**src/rtl/ps2_host_tx.sv**
```systemverilog
// ps2_host_tx: host-to-device PS/2 command transmitter.
// Runs the inhibit / request-to-send handshake, shifts one byte plus odd
// parity and stop bit on device clock falling edges, then checks the ack.
module ps2_host_tx #(
   parameter int unsigned INHIBIT_CYCLES = 5000,
   parameter int unsigned TIMEOUT_CYCLES = 750000
) (
   input  logic       clk,
   input  logic       rst_n,
   input  logic [7:0] tx_data,
   input  logic       tx_valid,
   output logic       tx_ready,
   output logic       tx_done,
   output logic       tx_error,
   input  logic       ps2_clk_in,
   input  logic       ps2_data_in,
   output logic       ps2_clk_oe,
   output logic       ps2_data_oe
);

   localparam int unsigned INH_W = (INHIBIT_CYCLES > 1) ? $clog2(INHIBIT_CYCLES) : 1;
   localparam int unsigned TO_W  = $clog2(TIMEOUT_CYCLES + 1);
   localparam logic [INH_W-1:0] INH_LAST = INH_W'(INHIBIT_CYCLES - 1);
   localparam logic [TO_W-1:0]  TO_LIMIT = TO_W'(TIMEOUT_CYCLES);

   typedef enum logic [2:0] {
      S_IDLE    = 3'd0,
      S_INHIBIT = 3'd1,
      S_REQ     = 3'd2,
      S_XFER    = 3'd3,
      S_DONE    = 3'd4
   } state_t;

   state_t           r_state;
   logic [7:0]       r_byte;
   logic             r_parity;
   logic [INH_W-1:0] r_inh_cnt;
   logic [TO_W-1:0]  r_to_cnt;
   logic [3:0]       r_edge_cnt;
   logic             r_tx_ready;
   logic             r_tx_done;
   logic             r_tx_error;
   logic             r_clk_oe;
   logic             r_data_oe;

   logic             r_clk_s1;
   logic             r_clk_s2;
   logic             r_clk_hist;
   logic             r_data_s1;
   logic             r_data_s2;

   logic             w_clk_fe;
   logic [3:0]       w_edge_next;
   logic [2:0]       w_bit_idx;

   assign w_clk_fe    = r_clk_hist & ~r_clk_s2;
   assign w_edge_next = r_edge_cnt + 4'd1;
   assign w_bit_idx   = 3'(r_edge_cnt);

   assign tx_ready    = r_tx_ready;
   assign tx_done     = r_tx_done;
   assign tx_error    = r_tx_error;
   assign ps2_clk_oe  = r_clk_oe;
   assign ps2_data_oe = r_data_oe;

   // Synchronize the PS/2 pins and keep a clock history flop for edge detect
   always_ff @(posedge clk or negedge rst_n) begin
      if (!rst_n) begin
         r_clk_s1   <= 1'b1;
         r_clk_s2   <= 1'b1;
         r_clk_hist <= 1'b1;
         r_data_s1  <= 1'b1;
         r_data_s2  <= 1'b1;
      end else begin
         r_clk_s1   <= ps2_clk_in;
         r_clk_s2   <= r_clk_s1;
         r_clk_hist <= r_clk_s2;
         r_data_s1  <= ps2_data_in;
         r_data_s2  <= r_data_s1;
      end
   end

   // Transfer sequencer with registered bus enables and status outputs
   always_ff @(posedge clk or negedge rst_n) begin
      if (!rst_n) begin
         r_state    <= S_IDLE;
         r_byte     <= 8'h00;
         r_parity   <= 1'b0;
         r_inh_cnt  <= '0;
         r_to_cnt   <= '0;
         r_edge_cnt <= 4'd0;
         r_tx_ready <= 1'b1;
         r_tx_done  <= 1'b0;
         r_tx_error <= 1'b0;
         r_clk_oe   <= 1'b0;
         r_data_oe  <= 1'b0;
      end else begin
         r_tx_done <= 1'b0;
         case (r_state)
            S_IDLE: begin
               if (tx_valid) begin
                  r_byte     <= tx_data;
                  r_parity   <= ~^tx_data;
                  r_inh_cnt  <= '0;
                  r_tx_ready <= 1'b0;
                  r_clk_oe   <= 1'b1;
                  r_data_oe  <= 1'b0;
                  r_state    <= S_INHIBIT;
               end
            end

            S_INHIBIT: begin
               if (r_inh_cnt == INH_LAST) begin
                  r_data_oe <= 1'b1;
                  r_state   <= S_REQ;
               end else begin
                  r_inh_cnt <= r_inh_cnt + INH_W'(1);
               end
            end

            S_REQ: begin
               r_clk_oe   <= 1'b0;
               r_to_cnt   <= '0;
               r_edge_cnt <= 4'd0;
               r_state    <= S_XFER;
            end

            S_XFER: begin
               // A device edge takes priority over a coincident timeout
               if (w_clk_fe) begin
                  r_to_cnt   <= '0;
                  r_edge_cnt <= w_edge_next;
                  case (w_edge_next)
                     4'd9:    r_data_oe <= ~r_parity;
                     4'd10:   r_data_oe <= 1'b0;
                     4'd11: begin
                        r_data_oe  <= 1'b0;
                        r_tx_error <= r_data_s2;
                        r_tx_done  <= 1'b1;
                        r_state    <= S_DONE;
                     end
                     default: r_data_oe <= ~r_byte[w_bit_idx];
                  endcase
               end else if (r_to_cnt == TO_LIMIT) begin
                  r_clk_oe   <= 1'b0;
                  r_data_oe  <= 1'b0;
                  r_tx_error <= 1'b1;
                  r_tx_done  <= 1'b1;
                  r_state    <= S_DONE;
               end else begin
                  r_to_cnt <= r_to_cnt + TO_W'(1);
               end
            end

            S_DONE: begin
               r_clk_oe   <= 1'b0;
               r_data_oe  <= 1'b0;
               r_tx_ready <= 1'b1;
               r_state    <= S_IDLE;
            end

            default: begin
               r_clk_oe   <= 1'b0;
               r_data_oe  <= 1'b0;
               r_tx_ready <= 1'b1;
               r_state    <= S_IDLE;
            end
         endcase
      end
   end

endmodule

```
**config.mk**
```make
export PLATFORM = asap7
export DESIGN_NAME = ps2_host_tx
export DESIGN_NICKNAME = d
export VERILOG_FILES = /design/src/rtl/ps2_host_tx.sv
export SDC_FILE = /design/constraint.sdc
export NUM_CORES = 1
export LEC_CHECK = 0
export ABC_AREA = 0
export BUFFER_PORTS_ARGS = -buffer_cell BUFx2_ASAP7_75t_R
export CORE_MARGIN = 1
export CORE_UTILIZATION = 50
export CORNER = BC
export CTS_BUF_LIST = BUFx4_ASAP7_75t_R BUFx8_ASAP7_75t_R BUFx16f_ASAP7_75t_R
export DETAILED_ROUTE_END_ITERATION = 16
export GPL_TIMING_DRIVEN = 0
export PLACE_DENSITY = 0.72
export SYNTH_ARGS = -nofsm -noshare
export SYNTH_HDL_FRONTEND = slang
export SYNTH_SLANG_ARGS = --single-unit
export TNS_END_PERCENT = 100
```
**constraint.sdc**
```tcl
# times in ps, capacitances in fF
create_clock -name clk -period 230 [get_ports clk]
set_input_delay 46 -clock clk [delete_from_list [all_inputs] [get_ports clk]]
set_output_delay 46 -clock clk [all_outputs]
set_load 10 [all_outputs]
```
-- Word-level counts from Yosys, hierarchy flattened
Index checks and enable logic that the tools add are counted.
- $add $sub $neg: 3
- order comparisons: 1
- eq/ne operators: 18
- muxes and demuxes: 33
- bitwise operators: 7
- reductions and logical operators: 16
- operators by type and width (kind ; number):
    20-bit 2-to-1 mux ; 2
    20-bit one-hot mux with 2 select lines ; 1
    13-bit 2-to-1 mux ; 2
    13-bit one-hot mux with 2 select lines ; 1
    20-bit by 1-bit adder with 20-bit output (second input constant) ; 1
    20-bit == test (second input constant) ; 1
    3-bit 2-to-1 mux ; 5
    1-bit 2-to-1 mux ; 14
    13-bit by 1-bit adder with 13-bit output (second input constant) ; 1
    13-bit == test (second input constant) ; 1
    4-bit == test (second input constant) ; 3
    2-bit inequality test (second input constant) ; 6
    3-bit one-hot mux with 4 select lines ; 1
    4-bit AND reduction ; 3
    4-bit one-hot mux with 2 select lines ; 1
    2-bit AND reduction ; 4
    8-bit XNOR reduction ; 1
    3-bit by 2-bit == test with 1-bit output (second input constant) ; 2
    3-bit inequality test (second input constant) ; 2
    1-bit NOT ; 6
    3-bit AND reduction ; 2
    2-bit nonzero test ; 3
    4-bit by 1-bit adder with 4-bit output (second input constant) ; 1
    3-bit by 4-bit < comparator with 1-bit output (second input constant) ; 1
    other kinds (12) ; 13
- register bits after elaboration: 59
- output and inout port bits: 5
- word-level logic and storage cells: 94

-- Depth between registers and ports, before layout
Gate-level depths: netlist of the first run.
- word-level depth: 6
- mapped depth: 8

-- Least setup slack after synthesis of the first run
Ideal clock, no wire load.
- kind: register to register
- from: reg r_to_cnt[0]
- to: reg r_to_cnt[19]
- data arrival time: 218.6 ps
- required time: 215.4 ps
- path slack: -3.2 ps
- cell stages (with the launch flop): 8
- path buffers: 1
- period minus slack after synthesis: 233.2 ps
- path through: DFFASRHQNx1 BUFx6f OR4x1 OR5x1 OR4x1 OR3x1 XNOR2x1 AND2x2
- longest elaborated chain between the ends: 4
- elaborated cells between the ends (all ways): 7
- those cells by class: 1 x add/sub; 2 x eq/ne; 3 x mux; 1 x reduce/logical
- ends and longest elaborated chain (element ; line ; text):
    start: declaration ; 38 ; logic [TO_W-1:0] r_to_cnt;
    start signal: assignment ; 151 ; r_to_cnt <= r_to_cnt + TO_W'(1);
    20-bit by 1-bit adder with 20-bit output ; 151 ;
    20-bit 2-to-1 mux ; 144 ; end else if (r_to_cnt == TO_LIMIT) begin
    20-bit 2-to-1 mux ; 130 ; if (w_clk_fe) begin
    20-bit one-hot mux with 2 select lines ; 99 ; case (r_state)
Parallel ways exist; a longest one is shown, timed or not. The select of a mux whose other input is x is not followed.
A chain may end at the register's enable or synchronous reset.

-- Worst setup path in the final report of the first run
- from: reg r_inh_cnt[1]
- to: reg r_inh_cnt[11]
- longest elaborated chain between the ends: 3
- elaborated cells between the ends (all ways): 6
- those cells by class: 1 x add/sub; 2 x eq/ne; 2 x mux; 1 x reduce/logical
- ends and longest elaborated chain (element ; line ; text):
    start: declaration ; 37 ; logic [INH_W-1:0] r_inh_cnt;
    start signal: assignment ; 117 ; r_inh_cnt <= r_inh_cnt + INH_W'(1);
    13-bit by 1-bit adder with 13-bit output / 13-bit == test (equally long branches) ; 117, 113 ;
    13-bit 2-to-1 mux / 2-bit inequality test (equally long branches) ; -- ;
    13-bit one-hot mux with 2 select lines / 3-bit AND reduction (equally long branches) ; -- ;
Parallel ways exist; a longest one is shown, timed or not. The select of a mux whose other input is x is not followed.

==> results by stage, run 1 <==
Power:
- The worst ir drop on vdd is 5200 uV.
- The leakage power is 26.7 nW.
- The power density relative to cell area is 24,500 nW/um2.

Detailed routing:
- Summed over all layers, the routed wires come to 822 um.
- The post-route M2 wirelength is 329 um.
- In this run, the number of DRC markers left after iteration 0 of detailed routing was 101.
- The total vias in the final route is 3,246.
- After detailed routing, the average wire length per cell comes to 1.67 um.
- For this run, the detailed router's first-pass iteration total came to 4.
- The average vias per placed instance is 6.60.
- In this run the remaining antenna-violating nets after routing total 0.
- The length of routed M3 wiring is 408 um.
- The remaining routing DRC violations is 0.
- Wire segments on M4 add up to 65 um in the final route.

Clock tree:
- TritonCTS built the clock tree.
- The H-tree was split into 3 levels.
- The clock insertion delay at the later pin of the skew report is 45 ps.
- Clock tree synthesis selected as its root buffer the cell BUFx4_ASAP7_75t_R.
- Clock tree synthesis found a total of 59 sinks.
- The CTS clock-pin slew for the worst setup and hold paths is 15 ps.
- The number of buffers inserted during clock tree synthesis is 9.
- Counting along the longest clock path gives a buffer depth of 2.

Synth:
- The mean instance size in the synthesized netlist is 0.148 um2.
- The share of the Yosys chip area taken by registers is 48.0%.
- The number of distinct standard cells referenced by the synthesized netlist is 29.
- In the synthesized netlist the async set-or-reset flop fraction comes to 100%.
- By area the synthesized netlist is led by DFFASRHQNx1_ASAP7_75t_R (48%), AND3x1_ASAP7_75t_R (5.3%), AO21x1_ASAP7_75t_R (4.1%), NAND2x1_ASAP7_75t_R (4.1%), NOR2x1_ASAP7_75t_R (3.6%).
- The yosys synthesis warning count is 1.
- The number of instances in the synthesized netlist is 316.
- The library cell with the highest instance count after synthesis is DFFASRHQNx1_ASAP7_75t_R.
- Synthesis inferred 59 register bits.
- After synthesis, the most frequently instantiated cells are DFFASRHQNx1_ASAP7_75t_R (59), AND3x1_ASAP7_75t_R (28), INVx1_ASAP7_75t_R (27).
- The post-synthesis instance area is 46.6 um2.
- The primary flip-flop cell chosen by synthesis mapping is DFFASRHQNx1_ASAP7_75t_R.
- The top cell type by area accounts for 48.0% of the synthesized area.
- The cell taking the most area after synthesis is DFFASRHQNx1_ASAP7_75t_R.

Finish:
- The finished layout holds 492 standard cells, fillers aside.
- The layout overhead on the synthesized area is 18.5%.
- Summing all non-filler instances in the final layout gives an area of 55.3 um2.
- The fraction of layout instances using a drive strength above 1 is 27.3%.
- The final net count is 431.
- The utilization after layout is 60.8%.
- The repair_antennas step left the layout with diodes totalling 0.

Critical path:
- The number of cells on the worst reg-to-reg path is 6.
- The signal arrival time at the worst endpoint is 259 ps.
- The kind of end point of the critical path is a flop.
- In this run the register-to-register setup slack is 4 ps.
- The endpoint identified for the worst register-to-register timing path is r_inh_cnt[11].
- The cell count along the critical path is 6.
- The critical path is of the reg2reg type.
- In this design, the largest share of critical-path delay is due to simple AND/OR/NAND/NOR gates.
- The worst register-to-register path begins at r_inh_cnt[1].
- The largest fanout on the critical path is 8.
- Together, buffers and inverters on the worst path number 1.
- On the critical path, the stage with the largest delay is an instance of DFFASRHQNx1_ASAP7_75t_R.
- Among the stages of the critical path, the cell type that occurs most often is OR3x1_ASAP7_75t_R.
- Data on the critical path is required at its endpoint by 263 ps.
- The critical path goes through OR3x1 -> BUFx2 -> OR3x1 -> OR5x1 -> XOR2x2 -> AND2x2.
- The worst setup path is launched from a flop.
- The maximum single-stage delay on the critical path is 50 ps.

Placed design:
- The count of buffers added on input and output ports is 17.
- The post-detailed-placement half-perimeter wirelength is 568 um.
- Including well taps, the total number of placed cells is 461.
- The final weighted congestion in routability-driven placement is 0.583.
- Once placement finished, the instance area stood at 52.4 um2.

Timing:
- The maximum clock rate is 4430 MHz.
- The total count of hold-check failures in the final report came to 0.
- On the final layout, the worst hold slack is 11.7 ps.
- The worst slew margin relative to its limit is 38.3%.
- The transition time of the tightest slew-check pin is 197 ps.
- The part of the cycle the worst path needs is 98.2%.
- The number of max-slew violations in the final report is 0.
- Setup repair after global routing left no endpoint under its margin.
- The count of final setup violators is 0.
- The maximum clock skew at final layout is 3.13 ps.
- The post-route minimum period is 226 ps.
- For the final routed database, the setup TNS stands at 0 ps.

Hold path:
- The worst hold path belongs to the class in2reg.
- The start point of the worst hold path is ps2_data_in.
- The hold path endpoint is r_data_s1.
- The cell depth of the worst min-delay path is 2.

Job:
- The total of max-cap violations is 0.

Floorplan:
- The floorplan die area is 136 um2.
- In this run the vertical extent of the chip is 11.7 um.
- After floorplanning, the core was divided into 35 placement rows.
- For this configuration, the core starts out at a cell density of 51.3%.
- The boundary pin count is 18.
- The core region is 90.8 um2.
- The x dimension of the die is 11.7 um.

GRT:
- The leftover overflow at the end of global routing is 0.
- The aggregate global-route resource usage is 7.69%.
- The first-pass GRT wire length is 1.36 mm.
- Entering global routing, the biggest net connects 60 pins.
- The number of global-route vias before repair is 2,930.

Outcome:
- The run finished with clean final reports.
how the worst max path moves through the flow:
stage,startpoint,slack [ps],end
final,r_inh_cnt[1],4,r_inh_cnt[11]
after global placement,r_state[1],-14,r_inh_cnt[5]
after CTS,r_to_cnt[0],-5,r_to_cnt[16]
after detailed placement,r_state[1],-16,r_inh_cnt[5]
after floorplan,r_to_cnt[0],2,r_to_cnt[19]
after global routing,r_inh_cnt[1],0.08,r_inh_cnt[11]
kinds of logic (layout without fill, tap and decap cells):
kind of cell | count (synthesis) | in the layout | synth area share [%]
flops | 59 | 59 | 48.0
buf+inv | 40 | 88 | 4.72
simple gates | 142 | 142 | 28.3
other cells | 1 | 59 | 0.0938
xor+xnor | 16 | 16 | 5.54
compound gates | 58 | 58 | 13.3
where the power goes:
part           switching (mW)  total, mW  internal, mW
logic                   0.358      0.627         0.269
registers              0.0597      0.453         0.393
clock network           0.137      0.274         0.137
total                   0.555       1.35         0.799
final cells by class:
class / count / area [um2]
fillers: 489 / 35.6
flip-flops and latches: 59 / 22.4
multi-input cells: 216 / 22.0
repair buffers: 34 / 2.70
tie cells: 59 / 2.58
well taps: 70 / 2.04
clock buffers: 12 / 1.30
inverters: 27 / 1.18
plain buffers: 12 / 0.889
clock inverters: 3 / 0.175
per-layer routing:
metal | up-vias | GRT usage (%) | share of wire [%]
M5 | 0 | 1.87 | 2.2
M1 | 1241 | - | -
M4 | 18 | 2.19 | 7.9
M2 | 1813 | 18.1 | 40
M7 | - | 0 | 0
M6 | 0 | 0 | 0
M3 | 174 | 15.5 | 50
repair_timing:
item                       in CTS  in global routing
gates resized for setup         1                  2
pin swaps                       7                  2
hold endpoints to repair        2                  0
setup buffers                  10                  5
setup endpoints to repair       9                 11
hold buffers                    2                  0
cell usage in the layout (no fill, tap or decap), drive strengths merged:
master / n
TIEHI: 59
AND4: 6
OR3: 19
OA211: 5
OAI21: 14
OA22: 1
AND3: 28
INV: 30
AND2: 15
OA21: 6
XOR2: 8
NAND3: 1
AND5: 7
OR2: 9
DFFASRHQN: 59
BUF: 58
AO221: 1
AOI21: 6
NAND2: 22
AO32: 2
OR4: 9
NOR3: 2
AO31: 1
AO21: 22
OR5: 5
XNOR2: 8
NOR2: 19
stage by stage:
stage / setup WS (ps) / power, mW
floorplan: 2.40 / 0.973
global route: 0.0803 / 1.40
global placement: -13.6 / 1.05
CTS: -4.89 / 1.35
finish: 4.12 / 1.35
detailed placement: -15.6 / 1.06
sequential cells by signal, indices dropped and copies added (netlist names):
signal and flops:
r_edge_cnt 4, r_byte 8, r_data_s1 1, r_to_cnt 20, ps2_clk_oe 1, r_clk_hist 1
r_inh_cnt 13, r_parity 1, r_clk_s2 1, tx_error 1, r_state 3, r_clk_s1 1
ps2_data_oe 1, r_data_s2 1, tx_done 1, tx_ready 1
Note: power is estimated with default switching activity, not from simulation.
==> run 2: changes to the inputs <==
--- a/config.mk
+++ b/config.mk
@@ -14,6 +14,7 @@
 export DETAILED_ROUTE_END_ITERATION = 16
 export GPL_TIMING_DRIVEN = 0
 export PLACE_DENSITY = 0.72
+export REMOVE_ABC_BUFFERS = 1
 export SYNTH_ARGS = -nofsm -noshare
 export SYNTH_HDL_FRONTEND = slang
 export SYNTH_SLANG_ARGS = --single-unit
==> run 2 against run 1 <==
- final cell count decreased by 2.0%
- wire length decreased by 3.6%
- sequential power increased by 3%
- worst setup slack improved by 0.54 ps
- combinational power decreased by 4.8%
- global-route usage decreased by 0.24 points
- register-to-register slack about the same
- sequential share of layout area increased by 0.49 points
- clock-buffer cell count decreased by 1
- clock skew about the same
- first-iteration DRC count increased by 22%
- final area decreased by 1.2%
- critical path type unchanged
==> results by stage, run 2 (same netlist as run 1, synthesis figures left out) <==
Power:
- The power density relative to cell area is 24,300 nW/um2 (-0.83%).
- The worst ir drop on vdd is 7160 uV (+38%).
- The leakage power is 26.0 nW (-2.4%).
- The overall power after layout is 1.33 mW (-2.0%).

Hold path:
- The path class of the tightest hold or removal check is in2reg.

Timing:
- The final sum of negative setup slack is 0 ps (unchanged).
- The number of max-slew violations in the final report was 0 (unchanged).
- The maximum clock skew at final layout came to 3.09 ps (-0.0422 ps).
- The worst slew margin relative to its limit is 32.0% (-6.3 points).
- The post-route minimum period was 225 ps (-0.543 ps).
- The maximum clock rate is 4440 MHz (+0.24%).
- The total count of hold-check failures in the final report came to 0 (unchanged).
- The transition time of the tightest slew-check pin is 217 ps (+20.1 ps).
- The part of the cycle the worst path needs is 98.0% (-0.24 points).
- The count of final setup violators is 0 (unchanged).
- The final hold slack is 10.6 ps (-1.04 ps).

Floorplan:
- The boundary pin count is 18 (unchanged).
- The area of the core is 90.8 um2 (unchanged).
- The height of the die is 11.7 um (unchanged).
- The total number of placement rows was 35 (unchanged).
- The starting utilization of the core area is 51.3% (unchanged).
- The x dimension of the die is 11.7 um (unchanged).
- The floorplan die area was 136 um2 (unchanged).

Critical path:
- The largest fanout on the critical path is 9 (+1).
- The signal arrival time at the worst endpoint came to 256 ps (-3 ps).
- The kind of end point of the critical path is a flop.
- The critical path is of the reg2reg type.
- The element type at the critical path start is a flop.
- The critical path required time is 261 ps (-2 ps).

Detailed routing:
- The detailed router's first-iteration violation count came to 123 (+22%).
- The average vias per placed instance is 6.59 (about the same).
- The number of antenna-violating nets in the routed design is 0 (unchanged).
- The first-pass iteration count of the detailed router was 4 (unchanged).
- The remaining routing DRC violations is 0 (unchanged).
- The total vias in the final route is 3,177 (-2.1%).
- The total wire length after detailed routing came to 792 um (-3.6%).
- The routed length per placed instance is 1.64 um (-1.7%).

Finish:
- The register with the highest flop count is r_to_cnt.
- The fraction of layout instances using a drive strength above 1 is 26.5% (-0.79 points).
- The largest registers in the layout are r_to_cnt (20), r_inh_cnt (13), r_byte (8).
- The post-route standard cell area excluding fillers came to 54.6 um2 (-1.2%).
- Leaving out fill and tap cells, the most frequent cells in the layout are DFFASRHQNx1_ASAP7_75t_R (59), TIEHIx1_ASAP7_75t_R (59), AND3x1_ASAP7_75t_R (28).
- The antenna diode count came to 0 (unchanged).
- The final net count is 422 (-2.1%).
- Compared with the post-synthesis result, the final layout area differs by 17.1%.
- The flip-flop count of the largest register, all copies and words added came to 20 (unchanged).

GRT:
- The first-pass GRT wire length is 1.31 mm (-3.6%).
- The aggregate global-route resource usage is 7.46% (-0.24 points).
- The leftover overflow at the end of global routing is 0 (unchanged).
- The number of global-route vias before repair was 2,879 (-1.7%).
- The pin count of the biggest net entering global routing is 60 (unchanged).

Placed design:
- The quantity of I/O buffers inserted on ports was 17 (unchanged).
- The post-detailed-placement half-perimeter wirelength is 551 um (-3.1%).
- The post-detailed-placement cell area is 51.4 um2 (-1.9%).
- The final weighted congestion in routability-driven placement is 0.550 (-5.6%).

Clock tree:
- The buffer levels on the longest clock path is 2 (unchanged).
- The TritonCTS sink count is 59 (unchanged).
- The CTS clock-pin slew for the worst setup and hold paths came to 15 ps (about the same).
- The clock tree from TritonCTS is built.
- The clock insertion delay at the later pin of the skew report is 45 ps (about the same).
- The buffer cell driving the clock tree root is BUFx4_ASAP7_75t_R.
- The CTS H-tree depth is 3 (unchanged).
- The number of buffers inserted during clock tree synthesis came to 9 (unchanged).

Job:
- The total of max-cap violations is 0 (unchanged).

Outcome:
- The run finished with clean final reports.
## run 2: final timing paths
| check | startpoint | endpoint | slack, ps | cells past startpoint |
|---|---|---|---|---|
| max in group asynchronous | rst_n | r_clk_s1 | 102 | 1 |
| setup / recovery | r_to_cnt[7] | r_state[2] | 5 | 6 |
| min in group asynchronous | rst_n | r_edge_cnt[3] | 33 | 1 |
| setup reg to reg | r_to_cnt[7] | r_state[2] | 5 | 6 |
| hold / removal | ps2_data_in | r_data_s1 | 11 | 2 |
| hold reg to reg | r_clk_s1 | r_clk_s2 | 31 | 1 |
## run 2: area by class of cell
class	count	area (um2)
flip-flops and latches	59	22.4
tie cells	59	2.58
clock buffers	11	1.20
multi-input cells	216	22.1
inverters	27	1.20
fillers	511	36.2
repair buffers	37	2.96
clock inverters	3	0.190
well taps	70	2.04
## run 2: worst max-delay path: stages (launching register included)
cell,delay [ps]
DFFASRHQNx1_ASAP7_75t_R,61
OR4x1_ASAP7_75t_R,36
NOR2x1_ASAP7_75t_R,13
AO31x2_ASAP7_75t_R,30
OR2x2_ASAP7_75t_R,23
AND3x1_ASAP7_75t_R,26
AND2x2_ASAP7_75t_R,19
## run 2: power by group
part	switching [mW]	total [mW]	internal (mW)
Sequential	0.0726	0.466	0.394
Clock	0.135	0.263	0.128
Combinational	0.333	0.597	0.264
## run 2: what timing repair did
| action | in CTS | in global routing |
|---|---|---|
| hold endpoints to repair | 2 | 0 |
| pin swaps | 1 | 2 |
| setup endpoints to repair | 19 | 4 |
| resized for setup | 4 | 2 |
| setup buffers | 9 | 9 |
| hold buffers | 2 | 0 |
## run 2: metal layers
| layer | GRT usage [%] | wire length (um) |
|---|---|---|
| M2 | 17.6 | 314 |
| M3 | 14.4 | 390 |
| M4 | 1.92 | 66 |
| M5 | 2.72 | 21 |
| M6 | 0 | 0 |
| M7 | 0 | 0 |
## run 2: stage by stage
| step | instances | setup slack, ps | utilization, % |
|---|---|---|---|
| finish | 482 | 4.66 | 60.1 |
| detailed placement | 448 | -31.3 | 56.6 |
| global route | 482 | -0.161 | 60.1 |
| CTS | 473 | 1.00 | 59.2 |
| global placement | 448 | -31.6 | 56.6 |
| floorplan | 361 | -15.6 | - |
==> run 3: changes to the inputs <==
--- a/config.mk
+++ b/config.mk
@@ -11,10 +11,12 @@
 export CORE_UTILIZATION = 50
 export CORNER = BC
 export CTS_BUF_LIST = BUFx4_ASAP7_75t_R BUFx8_ASAP7_75t_R BUFx16f_ASAP7_75t_R
+export CTS_CLUSTER_DIAMETER = 15
 export DETAILED_ROUTE_END_ITERATION = 16
 export GPL_TIMING_DRIVEN = 0
 export PLACE_DENSITY = 0.72
 export REMOVE_ABC_BUFFERS = 1
+export SETUP_SLACK_MARGIN = 40.0
 export SYNTH_ARGS = -nofsm -noshare
 export SYNTH_HDL_FRONTEND = slang
 export SYNTH_SLANG_ARGS = --single-unit
==> run 3 against run 2 <==
- maximum frequency increased by 3.1%
- first-iteration DRC count fell by 37%
- combinational power increased by 34%
- critical path depth grew 2
- core utilization rose by 6.1 points
- final cell count rose by 11%
- clock-buffer cell count is the same
- register-to-register slack better by 7 ps
- sequential power shrank 3%
==> results by stage, run 3 (same netlist as run 1, synthesis figures left out) <==
Clock tree:
- The buffer levels on the longest clock path is 2 (unchanged).
- The CTS H-tree depth came to 3 (unchanged).
- The buffer cell driving the clock tree root is BUFx4_ASAP7_75t_R.
- The TritonCTS sink count was 59 (unchanged).
- The clock tree from TritonCTS is built.
- The number of buffers inserted during clock tree synthesis came to 9 (unchanged).
- The clock insertion delay at the later pin of the skew report came to 45 ps (about the same).
- The CTS clock-pin slew for the worst setup and hold paths is 15 ps (about the same).

Detailed routing:
- The first-pass iteration count of the detailed router is 4 (unchanged).
- The routed length per placed instance is 1.70 um (+3.4%).
- The length of routed M3 wiring is 467 um (+20%).
- The post-route M2 wirelength is 342 um (+8.9%).
- The detailed router's first-iteration violation count is 78 (-37%).
- The M4 wire length was 74 um (+12%).
- The number of antenna-violating nets in the routed design is 0 (unchanged).
- The total vias in the final route is 3,474 (+9.3%).
- The remaining routing DRC violations is 0 (unchanged).
- The average vias per placed instance is 6.51 (-1.3%).
- The top routing layer in use is M5.
- The total wire length after detailed routing was 907 um (+15%).

Critical path:
- The critical path required time was 262 ps (about the same).
- The most frequent cell on the critical path is BUFx3_ASAP7_75t_R.
- The combined buffer and inverter count along the critical path was 2 (+2).
- The family with the most delay on the worst path is simple AND/OR/NAND/NOR gates.
- The slowest library cell on the worst path is DFFASRHQNx1_ASAP7_75t_R.
- The maximum single-stage delay on the critical path was 46 ps (-15 ps).
- The critical setup path kind is reg2reg.
- The signal arrival time at the worst endpoint is 251 ps (-5 ps).
- The logic depth of the worst register-to-register path was 8 (+2).
- The worst register-to-register path begins at r_to_cnt[0].
- The flop-to-flop setup slack was 11 ps (+7 ps).
- The element type at the critical path start is a flop.
- Traced cell by cell, the critical path runs through OR4x1 -> BUFx3 -> OR3x1 -> BUFx3 -> OR2x2 -> AO21x1 -> XOR2x2 -> AND2x2.
- The worst setup path is captured at a flop.
- The endpoint identified for the worst register-to-register timing path is r_to_cnt[7].
- The largest fanout on the critical path is 3 (-6).

Hold path:
- The type of the most critical hold path is in2reg.
- The hold path endpoint is r_data_s1.
- The start point of the worst hold path is ps2_data_in.
- The cell depth of the worst min-delay path is 2 (unchanged).

Finish:
- The count of fill cells added during filler insertion is 488 (-4.5%).
- The final net count is 474 (+12%).
- The final standard cell count with taps included and fillers excluded was 534 (+11%).
- The flip-flop count of the largest register, all copies and words added was 20 (unchanged).
- The total area of multi-input combinational cells was 22.7 um2 (+2.6%).
- The largest registers in the layout are r_to_cnt (20), r_inh_cnt (13), r_byte (8).
- The post-route standard cell area excluding fillers is 60.1 um2 (+10%).
- The layout overhead on the synthesized area is 29.0%.
- The fraction of layout instances using a drive strength above 1 is 36.2% (+9.8 points).
- The register with the highest flop count is r_to_cnt.
- The utilization after layout came to 66.2% (+6.1 points).
- The antenna diode count was 0 (unchanged).
- The register area is 22.4 um2 (unchanged).
- The most common library cell in the layout ignoring fill and taps is BUFx3_ASAP7_75t_R.
- The library cells used most frequently in the layout, excluding fill and tap cells, are BUFx3_ASAP7_75t_R (61), DFFASRHQNx1_ASAP7_75t_R (59), TIEHIx1_ASAP7_75t_R (59).

Outcome:
- The run finished with clean final reports.

Floorplan:
- The area of the core is 90.8 um2 (unchanged).
- The height of the die came to 11.7 um (unchanged).
- The starting utilization of the core area is 51.3% (unchanged).
- The boundary pin count is 18 (unchanged).
- The x dimension of the die is 11.7 um (unchanged).
- The total number of placement rows was 35 (unchanged).
- The floorplan die area was 136 um2 (unchanged).

Power:
- The power density relative to cell area came to 25,300 nW/um2 (+3.9%).
- The leakage power is 33.9 nW (+30%).
- The overall power after layout came to 1.52 mW (+14%).
- The worst ir drop on vdd is 8290 uV (+16%).

GRT:
- The leftover overflow at the end of global routing is 0 (unchanged).
- The pin count of the biggest net entering global routing is 60 (unchanged).
- The number of global-route vias before repair is 3,245 (+13%).
- The first-pass GRT wire length is 1.47 mm (+12%).
- The aggregate global-route resource usage is 8.42% (+0.97 points).

Timing:
- The post-route minimum period is 219 ps (-6.78 ps).
- The total count of hold-check failures in the final report is 0 (unchanged).
- The final hold slack is 10.5 ps (-0.132 ps).
- The number of max-slew violations in the final report is 0 (unchanged).
- The transition time of the tightest slew-check pin is 213 ps (-4.69 ps).
- The part of the cycle the worst path needs is 95.0% (-2.9 points).
- The worst slew margin relative to its limit is 33.5% (+1.5 points).
- The maximum clock skew at final layout was 3.06 ps (-0.0313 ps).
- The maximum clock rate is 4580 MHz (+3.1%).
- The count of final setup violators is 0 (unchanged).
- Setup repair after global routing could not meet its margin everywhere.

Placed design:
- The final weighted congestion in routability-driven placement was 0.550 (unchanged).
- The post-detailed-placement cell area came to 51.4 um2 (unchanged).
- The post-detailed-placement half-perimeter wirelength came to 551 um (unchanged).
- The quantity of I/O buffers inserted on ports was 17 (unchanged).
- The placed instance count is 448 (unchanged).

Job:
- The total of max-cap violations is 0 (unchanged).
run 3: cell types whose count changed in the layout (fill, tap and decap cells not counted), moves of 2 or more:
cell and delta:
BUFx3_ASAP7_75t_R +43, BUFx6f_ASAP7_75t_R +8, AND3x1_ASAP7_75t_R -2, AND3x4_ASAP7_75t_R +2
NAND2x1_ASAP7_75t_R -2, NAND2x2_ASAP7_75t_R +2
run 3: worst reg2reg max path, stage by stage (launching register included):
cell and delay, ps:
DFFASRHQNx1_ASAP7_75t_R 46, OR4x1_ASAP7_75t_R 33, BUFx3_ASAP7_75t_R 17, OR3x1_ASAP7_75t_R 22, BUFx3_ASAP7_75t_R 15, OR2x2_ASAP7_75t_R 16, AO21x1_ASAP7_75t_R 20, XOR2x2_ASAP7_75t_R 25
AND2x2_ASAP7_75t_R 14
run 3: layer usage:
| layer | global-route usage, % | vias to the layer above |
|---|---|---|
| M3 | 17.4 | 164 |
| M6 | 0 | 0 |
| M1 | - | 1327 |
| M7 | 0 | - |
| M2 | 19.1 | 1956 |
| M4 | 1.92 | 27 |
| M5 | 2.72 | 0 |
run 3: layout make-up:
class	instances	share of cell area, %
repair buffers	88	13.1
flip-flops and latches	59	37.2
inverters	27	2.01
well taps	70	3.39
clock inverters	3	0.315
tie cells	59	4.29
multi-input cells	217	37.7
clock buffers	11	1.99
run 3: worst max path at each step:
stage / startpoint / end / slack [ps] / cells past startpoint
after detailed placement: r_state[1] / r_inh_cnt[11] / -31 / 6
after global placement: r_state[1] / r_inh_cnt[11] / -32 / 6
after CTS: r_to_cnt[11] / r_to_cnt[16] / 14 / 6
after global routing: r_to_cnt[0] / r_to_cnt[7] / 9 / 8
final: r_to_cnt[0] / r_to_cnt[7] / 11 / 8
after floorplan: r_state[1] / r_inh_cnt[11] / -16 / 6
run 3: power by group:
| part | switching, mW | total [mW] | internal, mW |
|---|---|---|---|
| clock network | 0.137 | 0.265 | 0.128 |
| logic | 0.401 | 0.802 | 0.401 |
| registers | 0.0579 | 0.451 | 0.394 |
run 3: metrics by stage:
step	worst slack (ps)	TNS (ps)
after floorplan	-15.6	-41.8
after global placement	-31.6	-220
after detailed placement	-31.3	-214
after CTS	13.8	0
after global routing	9.01	0
final	11.4	0
run 3: timing repair:
item | 4_1_cts | 5_1_grt
hold endpoints to repair | 2 | 0
gates cloned | 1 | 0
hold buffers | 2 | 0
endpoints found under the setup margin | 44 | 36
setup buffers | 55 | 14
pin swaps | 44 | 30
resized for setup | 22 | 4
